File: src/rtl/clock_pkg.sv
// Shared mode encodings for the HH:MM clock controller and its counter datapath.
package clock_pkg;

  typedef logic [1:0] mode_t;

  typedef enum logic [1:0] {
    IDLE       = 2'b00,
    SET_HOUR   = 2'b01,
    SET_MINUTE = 2'b10
  } clk_mode_e;

  function automatic int unsigned max_u(input int unsigned a, input int unsigned b);
    return (a > b) ? a : b;
  endfunction

endpackage

File: src/rtl/btn_debounce.sv
// Two-flop synchronizer plus tick-based stability counter for one raw button.
module btn_debounce #(
  parameter int unsigned DB_TICKS = 20
) (
  input  logic clk,
  input  logic rst,
  input  logic tick,
  input  logic raw,
  output logic level,
  output logic rise
);

  localparam int unsigned CW = $clog2(DB_TICKS + 1);

  logic          sync1;
  logic          sync2;
  logic [CW-1:0] cnt;

  always_ff @(posedge clk or negedge rst) begin
    if (!rst) begin
      sync1 <= 1'b0;
      sync2 <= 1'b0;
      level <= 1'b0;
      rise  <= 1'b0;
      cnt   <= '0;
    end else begin
      sync1 <= raw;
      sync2 <= sync1;
      rise  <= 1'b0;
      // Any agreeing cycle restarts the count, so only consecutive disagreeing ticks accumulate.
      if (sync2 == level) begin
        cnt <= '0;
      end else if (tick) begin
        if (cnt == CW'(DB_TICKS - 1)) begin
          level <= sync2;
          rise  <= sync2;
          cnt   <= '0;
        end else begin
          cnt <= cnt + CW'(1);
        end
      end
    end
  end

endmodule

File: src/rtl/clock_adjust_ctrl.sv
// Mode FSM and adjust-strobe generator (auto-repeat, timeout, blink) for the HH:MM counter.
module clock_adjust_ctrl
  import clock_pkg::*;
#(
  parameter int unsigned DB_TICKS      = 20,
  parameter int unsigned HOLD_TICKS    = 500,
  parameter int unsigned REPEAT_TICKS  = 100,
  parameter int unsigned TIMEOUT_TICKS = 10000,
  parameter int unsigned BLINK_TICKS   = 250
) (
  input  logic  clk,
  input  logic  rst,
  input  logic  tick,
  input  logic  set,
  input  logic  inc,
  input  logic  cen,
  output mode_t mode,
  output logic  run_en,
  output logic  hour_up,
  output logic  hour_dn,
  output logic  min_up,
  output logic  min_dn,
  output logic  sec_clear,
  output logic  blank_hour,
  output logic  blank_min
);

  localparam int unsigned TMAX = max_u(max_u(max_u(HOLD_TICKS, REPEAT_TICKS),
                                             max_u(TIMEOUT_TICKS, BLINK_TICKS)), DB_TICKS);
  localparam int unsigned TW   = $clog2(TMAX + 1);

  logic set_level_unused;
  logic set_rise;
  logic inc_lvl;
  logic inc_rise;
  logic cen_lvl;
  logic cen_rise_unused;

  btn_debounce #(.DB_TICKS(DB_TICKS)) u_db_set (
    .clk   (clk),
    .rst   (rst),
    .tick  (tick),
    .raw   (set),
    .level (set_level_unused),
    .rise  (set_rise)
  );

  btn_debounce #(.DB_TICKS(DB_TICKS)) u_db_inc (
    .clk   (clk),
    .rst   (rst),
    .tick  (tick),
    .raw   (inc),
    .level (inc_lvl),
    .rise  (inc_rise)
  );

  btn_debounce #(.DB_TICKS(DB_TICKS)) u_db_cen (
    .clk   (clk),
    .rst   (rst),
    .tick  (tick),
    .raw   (cen),
    .level (cen_lvl),
    .rise  (cen_rise_unused)
  );

  clk_mode_e         state_q;
  clk_mode_e         state_d;
  logic              sec_clr_d;
  logic              in_set;
  logic              stay;
  logic              to_hit;
  logic              rep_due;
  logic              fire;

  logic [TW-1:0]     to_cnt;
  logic [TW-1:0]     rep_cnt;
  logic              rep_armed;
  logic              rep_hold;
  logic [TW-1:0]     blk_cnt;
  logic              blk_ph;

  always_comb begin
    state_d   = state_q;
    sec_clr_d = 1'b0;
    in_set    = (state_q == SET_HOUR) || (state_q == SET_MINUTE);
    to_hit    = in_set && tick && (to_cnt == TW'(TIMEOUT_TICKS - 1));

    case (state_q)
      IDLE: begin
        if (set_rise) state_d = SET_HOUR;
      end
      SET_HOUR: begin
        if (set_rise)    state_d = SET_MINUTE;
        else if (to_hit) state_d = IDLE;
      end
      SET_MINUTE: begin
        if (set_rise) begin
          state_d   = IDLE;
          sec_clr_d = 1'b1;
        end else if (to_hit) begin
          state_d = IDLE;
        end
      end
      default: state_d = IDLE;
    endcase

    // A set press (or timeout) in the same cycle suppresses any adjust strobe.
    stay    = in_set && (state_d == state_q);
    rep_due = rep_armed && inc_lvl && tick &&
              (rep_hold ? (rep_cnt == TW'(HOLD_TICKS - 1))
                        : (rep_cnt == TW'(REPEAT_TICKS - 1)));
    fire    = stay && (inc_rise || rep_due);
  end

  always_ff @(posedge clk or negedge rst) begin
    if (!rst) begin
      state_q   <= IDLE;
      hour_up   <= 1'b0;
      hour_dn   <= 1'b0;
      min_up    <= 1'b0;
      min_dn    <= 1'b0;
      sec_clear <= 1'b0;
    end else begin
      state_q   <= state_d;
      hour_up   <= fire && (state_q == SET_HOUR)   && !cen_lvl;
      hour_dn   <= fire && (state_q == SET_HOUR)   &&  cen_lvl;
      min_up    <= fire && (state_q == SET_MINUTE) && !cen_lvl;
      min_dn    <= fire && (state_q == SET_MINUTE) &&  cen_lvl;
      sec_clear <= sec_clr_d;
    end
  end

  always_ff @(posedge clk or negedge rst) begin
    if (!rst) begin
      rep_armed <= 1'b0;
      rep_hold  <= 1'b0;
      rep_cnt   <= '0;
    end else if (!stay || !inc_lvl) begin
      rep_armed <= 1'b0;
      rep_hold  <= 1'b0;
      rep_cnt   <= '0;
    end else if (inc_rise) begin
      rep_armed <= 1'b1;
      rep_hold  <= 1'b1;
      rep_cnt   <= '0;
    end else if (rep_due) begin
      rep_hold  <= 1'b0;
      rep_cnt   <= '0;
    end else if (rep_armed && tick) begin
      rep_cnt   <= rep_cnt + TW'(1);
    end
  end

  always_ff @(posedge clk or negedge rst) begin
    if (!rst) begin
      to_cnt <= '0;
    end else if (!in_set || (state_d != state_q) || set_rise || inc_rise || inc_lvl) begin
      to_cnt <= '0;
    end else if (tick) begin
      to_cnt <= to_cnt + TW'(1);
    end
  end

  always_ff @(posedge clk or negedge rst) begin
    if (!rst) begin
      blk_cnt <= '0;
      blk_ph  <= 1'b0;
    end else if (!in_set || (state_d != state_q) || inc_lvl || fire) begin
      blk_cnt <= '0;
      blk_ph  <= 1'b0;
    end else if (tick) begin
      if (blk_cnt == TW'(BLINK_TICKS - 1)) begin
        blk_cnt <= '0;
        blk_ph  <= ~blk_ph;
      end else begin
        blk_cnt <= blk_cnt + TW'(1);
      end
    end
  end

  assign mode       = state_q;
  assign run_en     = (state_q == IDLE);
  assign blank_hour = blk_ph && (state_q == SET_HOUR)   && !inc_lvl;
  assign blank_min  = blk_ph && (state_q == SET_MINUTE) && !inc_lvl;

endmodule

File: config.mk
export PLATFORM = ihp-sg13g2
export DESIGN_NAME = clock_adjust_ctrl
export DESIGN_NICKNAME = d
export VERILOG_FILES = /design/src/rtl/clock_pkg.sv /design/src/rtl/btn_debounce.sv /design/src/rtl/clock_adjust_ctrl.sv
export SDC_FILE = /design/constraint.sdc
export NUM_CORES = 1
export LEC_CHECK = 0
export BUFFER_PORTS_ARGS = -buffer_cell sg13g2_buf_2
export CAP_MARGIN = 10
export CORE_UTILIZATION = 45
export DETAILED_ROUTE_END_ITERATION = 12
export HOLD_SLACK_MARGIN = 0.03
export PLACE_DENSITY = 0.68
export SETUP_SLACK_MARGIN = 0.3
export SLEW_MARGIN = 5
export SYNTH_ARGS = -nofsm -noshare
export SYNTH_HDL_FRONTEND = slang
export SYNTH_SLANG_ARGS = --single-unit
File: constraint.sdc
create_clock -name clk -period 1.7 [get_ports clk]
set_clock_uncertainty 0.2 [all_clocks]
set_input_delay 0.255 -clock clk [delete_from_list [all_inputs] [get_ports clk]]
set_output_delay 0.255 -clock clk [all_outputs]
set_load 0.005 [all_outputs]
==> results of run 1 <==
repair_timing:
item                                    4_1_cts  5_1_grt
hold endpoints to repair                     10        0
hold buffers                                 10        0
endpoints found under the setup margin       25       50
gates resized for setup                      10       16
pin swaps                                     3       11
cloned                                        0        0
setup buffers                                 2       14
metal layers:
metal	part of all wire (%)	track usage [%]
Metal3	42	9.39
Metal5	0	0
Metal2	54	14.1
Metal4	3.4	0.149
critical path, cell delays in order, from the launching register on:
cell	delay, ns
dfrbpq_2	0.20
buf_8	0.08
nand2b_2	0.11
nor2_2	0.07
buf_2	0.09
cell usage in the layout, fill, tap and decap left out, drive strengths merged:
| master | n |
|---|---|
| xnor2 | 21 |
| xor2 | 33 |
| nand4 | 17 |
| mux2 | 3 |
| o21ai | 8 |
| nor4 | 9 |
| a21o | 3 |
| or4 | 2 |
| a21oi | 10 |
| a221oi | 1 |
| nand2 | 22 |
| nand2b | 6 |
| and4 | 2 |
| inv | 15 |
| buf | 78 |
| or3 | 1 |
| and2 | 7 |
| or2 | 3 |
| nor3 | 13 |
| and3 | 3 |
| nand3b | 2 |
| dfrbpq | 78 |
| nor2b | 4 |
| nand3 | 22 |
| nor2 | 71 |
| dlygate4sd3 | 10 |
per-stage QoR:
stage	util [%]	instances	setup WS, ns	instance area, µm²
CTS	53.1	430	0.273	7530
finish	54.6	444	0.356	7730
floorplan	-	362	0.302	6660
detailed placement	48.8	399	0.107	6910
global placement	48.8	399	0.155	6910
global route	54.6	444	0.269	7730
sequential cells by signal (all words and copies together), names as in the netlist, 2 cells and up:
register / count
mode: 2
u_db_inc.cnt: 5
rep_cnt: 14
u_db_cen.cnt: 5
u_db_set.cnt: 5
to_cnt: 14
blk_cnt: 14
power groups by stage:
| stage | registers, mW | clock network (mW) | logic [mW] |
|---|---|---|---|
| global route | 2.51 | 1.28 | 0.0876 |
| global placement | 2.54 | 0 | 0.0648 |
| floorplan | 2.53 | 0 | 0.0272 |
| finish | 2.51 | 1.18 | 0.0783 |
| detailed placement | 2.54 | 0 | 0.0660 |
| CTS | 2.51 | 1.20 | 0.0786 |
synthesized netlist by cell type (all sizes together):
| master | number | area, µm² |
|---|---|---|
| or2 | 3 | 27.2 |
| nand3 | 22 | 200 |
| nand4 | 17 | 185 |
| or3 | 1 | 12.7 |
| and4 | 2 | 29.0 |
| nor2 | 71 | 519 |
| buf | 8 | 107 |
| inv | 13 | 70.8 |
| a221oi | 1 | 14.5 |
| nand2 | 22 | 160 |
| mux2 | 3 | 54.4 |
| nor4 | 9 | 98.0 |
| or4 | 2 | 29.0 |
| xor2 | 33 | 479 |
| a21o | 3 | 38.1 |
| nand2b | 6 | 54.4 |
| dfrbpq | 78 | 3820 |
| nor3 | 13 | 132 |
| o21ai | 8 | 72.6 |
| xnor2 | 21 | 305 |
| a21oi | 10 | 90.7 |
| nor2b | 4 | 36.3 |
| nand3b | 2 | 25.4 |
| and2 | 7 | 63.5 |
| and3 | 3 | 38.1 |
cell type report:
type	count	area, µm²
clock buffer	17	392
sequential	78	3840
timing repair buffer	71	677
clock inverter	2	10.9
inverter	13	70.8
multi-input combinational	263	2750
fill	747	6440
worst paths after layout:
kind / from / endpoint / cells after the start
min: tick / u_db_cen.cnt[0] / 4
max in group asynchronous: rst / to_cnt[9] / 4
min reg2reg: u_db_cen.cnt[4] / u_db_cen.cnt[4] / 2
max reg2reg: rep_cnt[5] / hour_dn / 6
max: u_db_inc.level / blank_hour / 4
min in group asynchronous: rst / blk_cnt[1] / 2
kinds of logic (layout without fill, tap and decap cells):
group	after synthesis	count (layout)
flops	78	78
mux	3	3
simple gates	184	184
compound gates	22	22
xor+xnor	54	54
buf+inv	21	103
==> metrics.txt, run 1 <==
effective utilization at floorplan 47.0%; Root Driver buf_4; Skew-Pair Late Insertion Delay 0.33 ns; H-tree depth 4; cell internal pwr 3.25 mW; TNS Setup 0 ns; DR vias/cell ~6.1; leakage 446 nW; area of the die 0.0245 mm²; post-route ant nets 0; synth-to-layout area growth 16.1%; grt ovf 0; Num CTS Buffers 17; Slew @ Worst Pin approximately 0.24 ns; FF-to-FF setup slack 0.36 ns; initial antenna violation count 0; Metal4 Wirelength ~340 µm; vias in the first global route between 2k and 3k; die height roughly 160 µm; Well Taps 0; Pwr Density approximately 500 mW/mm²; Metal2 WL approximately 5400 µm; fraction of layout cells with a size suffix above 1 14.9%; post-synthesis mux area share 0.817%; total track usage just under 6%; unrepaired setup endpoints after global routing yes; Worst Path Required 1.24 ns; Seq cells post-synth a little under 80; count of final hold-check violations 0; DRC Markers 0; switching power 520 µW; slew margin rel. 90.4%; post-route minimum period approximately 1.3 ns; clk buf depth 2; FP Rows 31; Setup crit start kind flop; crit path kind reg -> out; WL/cell 22.5 µm; sequential element share of the synthesized area 57.4%; Hold Path Class in -> reg; Gate power share 2.1%; Net count, final 450; Final period util 79.0%; pins over their fanout limit 1; GP Congestion 0.457; # port buffers 15; power share of the clock group a little under a third; DP HPWL 6770 µm; Core Box Area 0.0142 mm²; fraction of the mapped netlist area in simple logic gates about a quarter; crit-path max FO 6; Slew Limit Fails 0; post-synth cell types 30; average size of a mapped cell 18.4 µm²; Metal3 WL post-DR around 4200 µm; Switching Share approximately 14%; initial drt markers 176; CP endpoint kind output port; final WL 10000 µm; yosys warns 1; Reg power frac 66.7%; Synth Instances about 360; Max Cap Viol 0; largest family of logic cells by synthesized area simple AND/OR/NAND/NOR gates; Finish-stage setup viols 0; Critical Path AT just under 0.9 ns; XOR/XNOR Fraction of Synth Area 11.8%; Peak VDD IR around 8100 µV; CTS tree built; synthesized area 0.00666 mm²; # clock sinks 78; violated checks fanout limit; first-pass GRT wire length between 15000 and 20000 µm; via count about 2.7k; Max Freq 0.744 GHz; die width between 150 and 200 µm; final total power 3.77 mW; Mapped Nets 368; DRT Pass-1 Iters 4; status finished, violations left; largest net degree at the start of global routing 17; Antenna diodes 0; Hold WS 0.105 ns; I/O pins 16; post-synthesis compound-gate area fraction 3.24%; clock-pin slew on the worst setup and hold paths ~0.03 ns
Power figures use the tool's default switching activity.
==> inputs of run 2 (changes only) <==
- ABC_AREA: default -> 1
- PLACE_DENSITY: 0.68 -> 0.7
- clock period: 1.7 -> 1.1 ns (I/O delays scaled with it)
==> run 2 against run 1 <==
The flow finishes with violations (hold timing, fanout limit, setup timing). Die area is 3.9% higher. Largest cell class unchanged. Worst hold slack worse by 0.12 ns. Power is 63% higher.
==> metrics.txt, run 2 <==
status finished, violations left; violated checks hold timing, fanout limit, setup timing; yosys warns 1 (unchanged); GP Congestion 0.455 (-0.44%); unrepaired setup endpoints after global routing yes; Finish-stage setup viols 55 (+55); post-route ant nets 0 (unchanged); Seq cells post-synth 78 (unchanged); Gate power share 4.1% (+2.0 points); Reg power frac 63.5% (-3.2 points); Net count, final 708 (+57%); clock-pin slew on the worst setup and hold paths 0.04 ns (about the same); cell internal pwr 5.20 mW (+60%); biggest regs blk_cnt x14, rep_cnt x14, to_cnt x14; die height 160 µm (+1.9%); crit-path max FO 5 (-1); top-count cell post-synth dfrbpq_1; Core Box Area 0.0150 mm² (+6.1%); area share of the largest cell type after synthesis 54.6% (-2.8 points); largest net degree at the start of global routing 17 (unchanged); count of final hold-check violations 7 (+7); fraction of the mapped netlist area in simple logic gates 28.5% (+4.4 points); via count 4025 (+48%); DRC Markers 0 (unchanged); register area 0.00386 mm² (+0.71%); ys flop type dfrbpq_1; fraction of layout cells with a size suffix above 1 33.8% (+19 points); Well Taps 0 (unchanged); initial drt markers 297 (+69%); most frequent cells in the layout 170 x buf_1, 56 x inv_1, 55 x dfrbpq_1; FF-to-FF Start mode[1]; total track usage 7.93% (+2.1 points); Placed Area 0.00847 mm² (+22%); Critical Path AT 1.58 ns (+0.69 ns); synth-to-layout area growth 45.7%; Num CTS Buffers 17 (unchanged); post-synthesis compound-gate area fraction 5.60% (+2.4 points); # clock sinks 78 (unchanged); Switching Share 15.4% (+1.6 points); post-synth cell types 27 (-10%); fin cells 712 (+60%); Mapped Nets 464 (+26%); Synth Instances 458 (+27%); # port buffers 15 (unchanged); first-pass GRT wire length 23500 µm (+45%); final WL 15400 µm (+54%); XOR/XNOR Fraction of Synth Area 4.15% (-7.6 points); FP Rows 32 (+3.2%); commonest non-fill, non-tap cell in the layout buf_1; initial antenna violation count 0 (unchanged); Slew Limit Fails 0 (unchanged); CP endpoint kind flop; power share of the clock group 32.4% (+1.2 points); I/O pins 16 (unchanged); synthesized area 0.00700 mm² (+5.1%); average size of a mapped cell 15.3 µm² (-17%); largest cells by area after synthesis dfrbpq_1 55%, nor2_1 6.5%, nand2_1 6.2%; crit path launch mode[1]; area leader, netlist dfrbpq_1; Metal3 WL post-DR 5470 µm (+29%); H-tree depth 4 (unchanged); DRT Pass-1 Iters 4 (unchanged); vias in the first global route 3848 (+40%); Cells after DPL 614 (+54%); final setup margin -0.459 ns (-0.816 ns); clk buf depth 2 (unchanged); grt ovf 0 (unchanged); synth cell count leaders 78 x dfrbpq_1, 72 x inv_1, 63 x nor2_1; Metal2 WL 9120 µm (+68%); Max Cap Viol 0 (unchanged); Pwr Density 603 mW/mm² (+24%); slew margin rel. 91.5% (+1.1 points); pins over their fanout limit 1 (unchanged); Antenna diodes 0 (unchanged); Metal4 Wirelength 835 µm (+150%); Worst Path Required 1.12 ns (-0.12 ns); DR vias/cell 5.65 (-7.7%); fillers 652 (-13%); WL/cell 21.7 µm (-3.8%); Hold WS -0.0168 ns (-0.122 ns); post-route cell area 0.0102 mm² (+32%); area of the die 0.0255 mm² (+3.9%); Hold Path Class in -> async; Max Freq between 0.6 and 0.7 GHz; effective utilization at floorplan 46.5% (-0.46 points); Slew @ Worst Pin 0.214 ns (-0.0277 ns); die width 160 µm (+1.9%); TNS Setup -18.91 ns (-18.91 ns); CTS tree built; Final period util 142%; Peak VDD IR 11300 µV (+39%); largest family of logic cells by synthesized area simple AND/OR/NAND/NOR gates; sequential element share of the synthesized area 54.6% (-2.8 points); Skew-Pair Late Insertion Delay 0.34 ns (about the same); area taken by multi-input logic gates 0.00316 mm² (+15%); DP HPWL 9570 µm (+41%); Setup crit start kind flop; Root Driver buf_4; crit path kind reg -> reg; switching power 946 µW (+82%); leakage 386 nW (-14%); post-route minimum period 1.56 ns; post-place setup slack -0.364 ns (-0.471 ns); post-synthesis mux area share 0% (-0.82 points)
==> run 2: metrics by stage <==
step / util (%) / power (mW)
2_1_floorplan: - / 4.02
3_5_place_dp: 56.3 / 4.11
5_1_grt: 67.8 / 6.31
3_3_place_gp: 56.3 / 4.10
4_1_cts: 65.9 / 6.15
6_report: 67.8 / 6.15
==> run 2: repair_timing <==
action | in CTS | in global routing
endpoints found under the hold margin | 21 | 18
pin swaps | 38 | 29
hold buffers | 5 | 1
setup endpoints to repair | 81 | 96
resized for setup | 105 | 33
setup buffers | 42 | 22
==> run 2: area by class of cell <==
cell class | count | share of cell area, %
flip-flops and latches | 78 | 37.9
inverters | 75 | 4.66
multi-input cells | 297 | 31.0
clock inverters | 2 | 0.107
clock buffers | 27 | 4.55
repair buffers | 233 | 21.8
==> run 2: power by group through the flow <==
stage | registers [mW] | clock network (mW) | logic [mW]
2_1_floorplan | 3.94 | 0 | 0.0846
3_3_place_gp | 3.94 | 0 | 0.161
3_5_place_dp | 3.94 | 0 | 0.169
4_1_cts | 3.90 | 2.02 | 0.238
5_1_grt | 3.90 | 2.13 | 0.279
6_report | 3.90 | 1.99 | 0.255
==> run 2: metal layers <==
| metal | GRT usage [%] | share of wire, % |
|---|---|---|
| Metal2 | 22.9 | 59 |
| Metal3 | 10.3 | 35 |
| Metal4 | 0.0710 | 5.4 |
| Metal5 | 0 | 0 |
==> run 2: cells by family (layout without fill, tap and decap cells) <==
group           Yosys count  count (layout)
buf+inv                  83             337
flops                    78              78
compound gates           42              42
xor+xnor                 20              20
simple gates            235             235
==> run 2: worst paths after layout <==
kind,endpoint,slack [ns],cells after the start
worst max-delay path,rep_cnt[3],-0.46,12
worst min-delay path,u_db_set.cnt[4],-0.02,2
worst max register to register,rep_cnt[3],-0.46,12
worst min register to register,u_db_cen.sync2,0,0
max in group asynchronous,u_db_cen.cnt[1],0.21,4
min in group clk,u_db_cen.sync2,0,0
==> run 2: worst max-delay path, stage by stage (launching register included) <==
cell      delay [ns]
dfrbpq_2        0.21
inv_4           0.03
nor2_2          0.04
nor2_2          0.06
nor2_1          0.04
nand3_1         0.06
nand3_1         0.17
nor2_2          0.15
nand3_1         0.12
buf_4           0.12
buf_8           0.08
a21oi_1         0.10
nor2_2          0.06
==> inputs of run 3 (changes only) <==
- BUFFER_PORTS_ARGS: -buffer_cell sg13g2_buf_2 -> -buffer_cell sg13g2_buf_1
==> run 3 against run 2 <==
The flow still finishes with violations (hold timing, fanout limit, setup timing). Worst setup slack improved by 0.039 ns. Global-route usage fell by 0.24 points. First-iteration DRC count down 27%. Combinational power shrank 3%. Sequential share of layout area rose by 0.15 points. Count of clock-buffer cells in the layout is 3 higher. Die area unchanged. Maximum frequency up 2.6%. Critical path type unchanged. Critical endpoint is now rep_cnt[0]. Largest cell class unchanged. Largest power group unchanged.
==> metrics.txt, run 3 (synthesized netlist as in run 2, its figures left out) <==
unrepaired setup endpoints after global routing yes; die width 160 µm (unchanged); Hold Path Class in -> reg; Pwr Density 607 mW/mm² (+0.77%); Skew-Pair Late Insertion Delay 0.34 ns (about the same); Setup crit end rep_cnt[0]; leakage 380 nW (-1.5%); Slew Limit Fails 0 (unchanged); total track usage 7.69% (-0.24 points); count of final hold-check violations 6 (-1); first-pass GRT wire length 23100 µm (-1.3%); Net count, final 714 (+0.85%); violated checks hold timing, fanout limit, setup timing; Slew @ Worst Pin 0.192 ns (-0.0219 ns); number of hold buffers added after cts 3 (-2); slowest stage delay, CP 0.20 ns (about the same); Core Box Area 0.0150 mm² (unchanged); Hold WS -0.0209 ns (-0.00409 ns); cell internal pwr 5.22 mW (+0.47%); Hold Path Cell Cnt 4; clock-pin slew on the worst setup and hold paths 0.04 ns (about the same); CP endpoint kind flop; Reg power frac 63.1% (-0.4 points); # port buffers 15 (unchanged); final WL 14800 µm (-4.3%); worst r2r path cells 12 (unchanged); WP buf/inv 3 (unchanged); FF-to-FF Start mode[1]; synth-to-layout area growth 45.4%; I/O pins 16 (unchanged); FF-to-FF setup slack -0.42 ns (+0.04 ns); most frequent cells in the layout 187 x buf_1, 54 x inv_1, 51 x dfrbpq_1; Num CTS Buffers 17 (unchanged); Gate power share 4.0% (about the same); effective utilization at floorplan 46.5% (unchanged); area of the die 0.0255 mm² (unchanged); Final period util 138% (-3.6 points); post-route minimum period 1.52 ns (-0.0393 ns); DR vias/cell 5.56 (-1.6%); GP Congestion 0.455 (+0.11%); Root Driver buf_4; Peak VDD IR 17600 µV (+56%); post-place setup slack -0.382 ns (-0.0183 ns); kind of cell adding the most delay to the critical path simple AND/OR/NAND/NOR gates; DRC Markers 0 (unchanged); initial drt markers 216 (-27%); WL/cell 20.5 µm (-5.5%); critical path's most frequent cell nor2_2; Antenna diodes 0 (unchanged); Worst Path Required 1.11 ns (about the same); crit path launch mode[1]; slew margin rel. 92.3% (+0.88 points); Finish-stage setup viols 56 (+1.8%); CP max-delay cell dfrbpq_2; crit path cell chain inv_2, nor2_2, nor2_2, nor2_2, nand3_1, nand3_1, nor2_2, buf_2, inv_4, nor2_2, nand2b_1, a21oi_1; largest net degree at the start of global routing 17 (unchanged); Max Cap Viol 0 (unchanged); via count 4012 (-0.32%); DP HPWL 9040 µm (-5.5%); Switching Share 15.5% (+0.074 points); DRT Pass-1 Iters 4 (unchanged); fillers 685 (+5.1%); fraction of layout cells with a size suffix above 1 34.7% (+0.83 points); status finished, violations left; Max Freq 0.658 GHz (+2.6%); Critical Path AT 1.53 ns (-0.05 ns); final setup margin -0.420 ns (+0.0393 ns); power share of the clock group 32.9% (+0.5 points); critical path depth 12 (unchanged); clk buf depth 2 (unchanged); initial antenna violation count 0 (unchanged); grt ovf 0 (unchanged); r2r endpoint rep_cnt[0]; TNS Setup -19.03 ns (-0.120 ns); Setup crit start kind flop; commonest non-fill, non-tap cell in the layout buf_1; switching power 955 µW (+1.0%); crit-path max FO 7 (+2); vias in the first global route 3857 (+0.23%); biggest regs blk_cnt x14, rep_cnt x14, to_cnt x14; FP Rows 32 (unchanged); # clock sinks 78 (unchanged); die height 160 µm (unchanged); pins over their fanout limit 1 (unchanged); crit path kind reg -> reg; CTS tree built; Well Taps 0 (unchanged); H-tree depth 4 (unchanged); post-route ant nets 0 (unchanged)
## run 3: cell types whose count changed in the layout (fill, tap and decap cells not counted), moves of 2 or more
cell      previous run  this run
buf_8               35        29
nand2_2             27        34
inv_2               15        18
a21oi_1             12         9
a21oi_2             10        13
nand2_1             38        31
buf_1              170       187
inv_1               56        54
dfrbpq_2            23        27
dfrbpq_1            55        51
## run 3: power groups by stage
stage / registers (mW) / logic (mW) / clock network [mW]
after floorplan: 3.94 / 0.0846 / 0
after global placement: 3.93 / 0.157 / 0
after detailed placement: 3.94 / 0.162 / 0
after CTS: 3.90 / 0.226 / 2.06
after global routing: 3.90 / 0.271 / 2.19
final: 3.90 / 0.248 / 2.03
## run 3: stage by stage
step | instance area [µm²] | total power, mW | util [%] | std cells | hold slack [ns]
final | 10200 | 6.18 | 67.7 | 721 | -0.0209
after global routing | 10200 | 6.36 | 67.7 | 721 | -0.0136
after CTS | 9830 | 6.18 | 65.4 | 702 | -0.0411
after detailed placement | 8350 | 4.10 | 55.5 | 608 | -0.0158
after global placement | 8350 | 4.09 | 55.5 | 608 | -0.0160
after floorplan | 7250 | 4.02 | - | 458 | -0.0164
## run 3: repair_timing
action,4_1_cts,5_1_grt
setup buffers,59,19
setup endpoints to repair,81,82
pin swaps,49,49
endpoints found under the hold margin,15,12
resized for setup,105,54
## run 3: area by class of cell
type                            instances  area [µm²]  share of cell area (%)
Timing Repair Buffer                  239        2130                    20.9
Clock inverter                          2        10.9                   0.107
Multi-Input combinational cell        297        3200                    31.5
Clock buffer                           30         486                    4.78
Sequential cell                        78        3870                    38.0
Inverter                               75         475                    4.67
## run 3: per-layer routing
metal,global-route usage [%],vias to the layer above,share of wire [%],routed length (µm)
Metal5,0,-,0,0
Metal4,0.195,0,5.6,822
Metal3,10.1,156,36,5310
Metal2,22.0,1798,58,8620
Metal1,-,2058,-,-
## run 3: worst reg2reg max path: cells and delay by family, from the launching register on
| family | cells | stage delay (ns) |
|---|---|---|
| and+or+nand+nor | 8 | 0.71 |
| buffers and inverters | 3 | 0.19 |
| AOI/OAI and AO/OA | 1 | 0.08 |
| DFF | 1 | 0.20 |
## run 3: worst min-delay path by stage
stage	from	to	slack, ns
final	tick	to_cnt[6]	-0.02
after CTS	tick	to_cnt[6]	-0.04
after floorplan	u_db_cen.sync1	u_db_cen.sync2	-0.02
after detailed placement	u_db_cen.sync1	u_db_cen.sync2	-0.02
after global placement	u_db_cen.sync1	u_db_cen.sync2	-0.02
after global routing	rst	u_db_cen.cnt[2]	-0.01
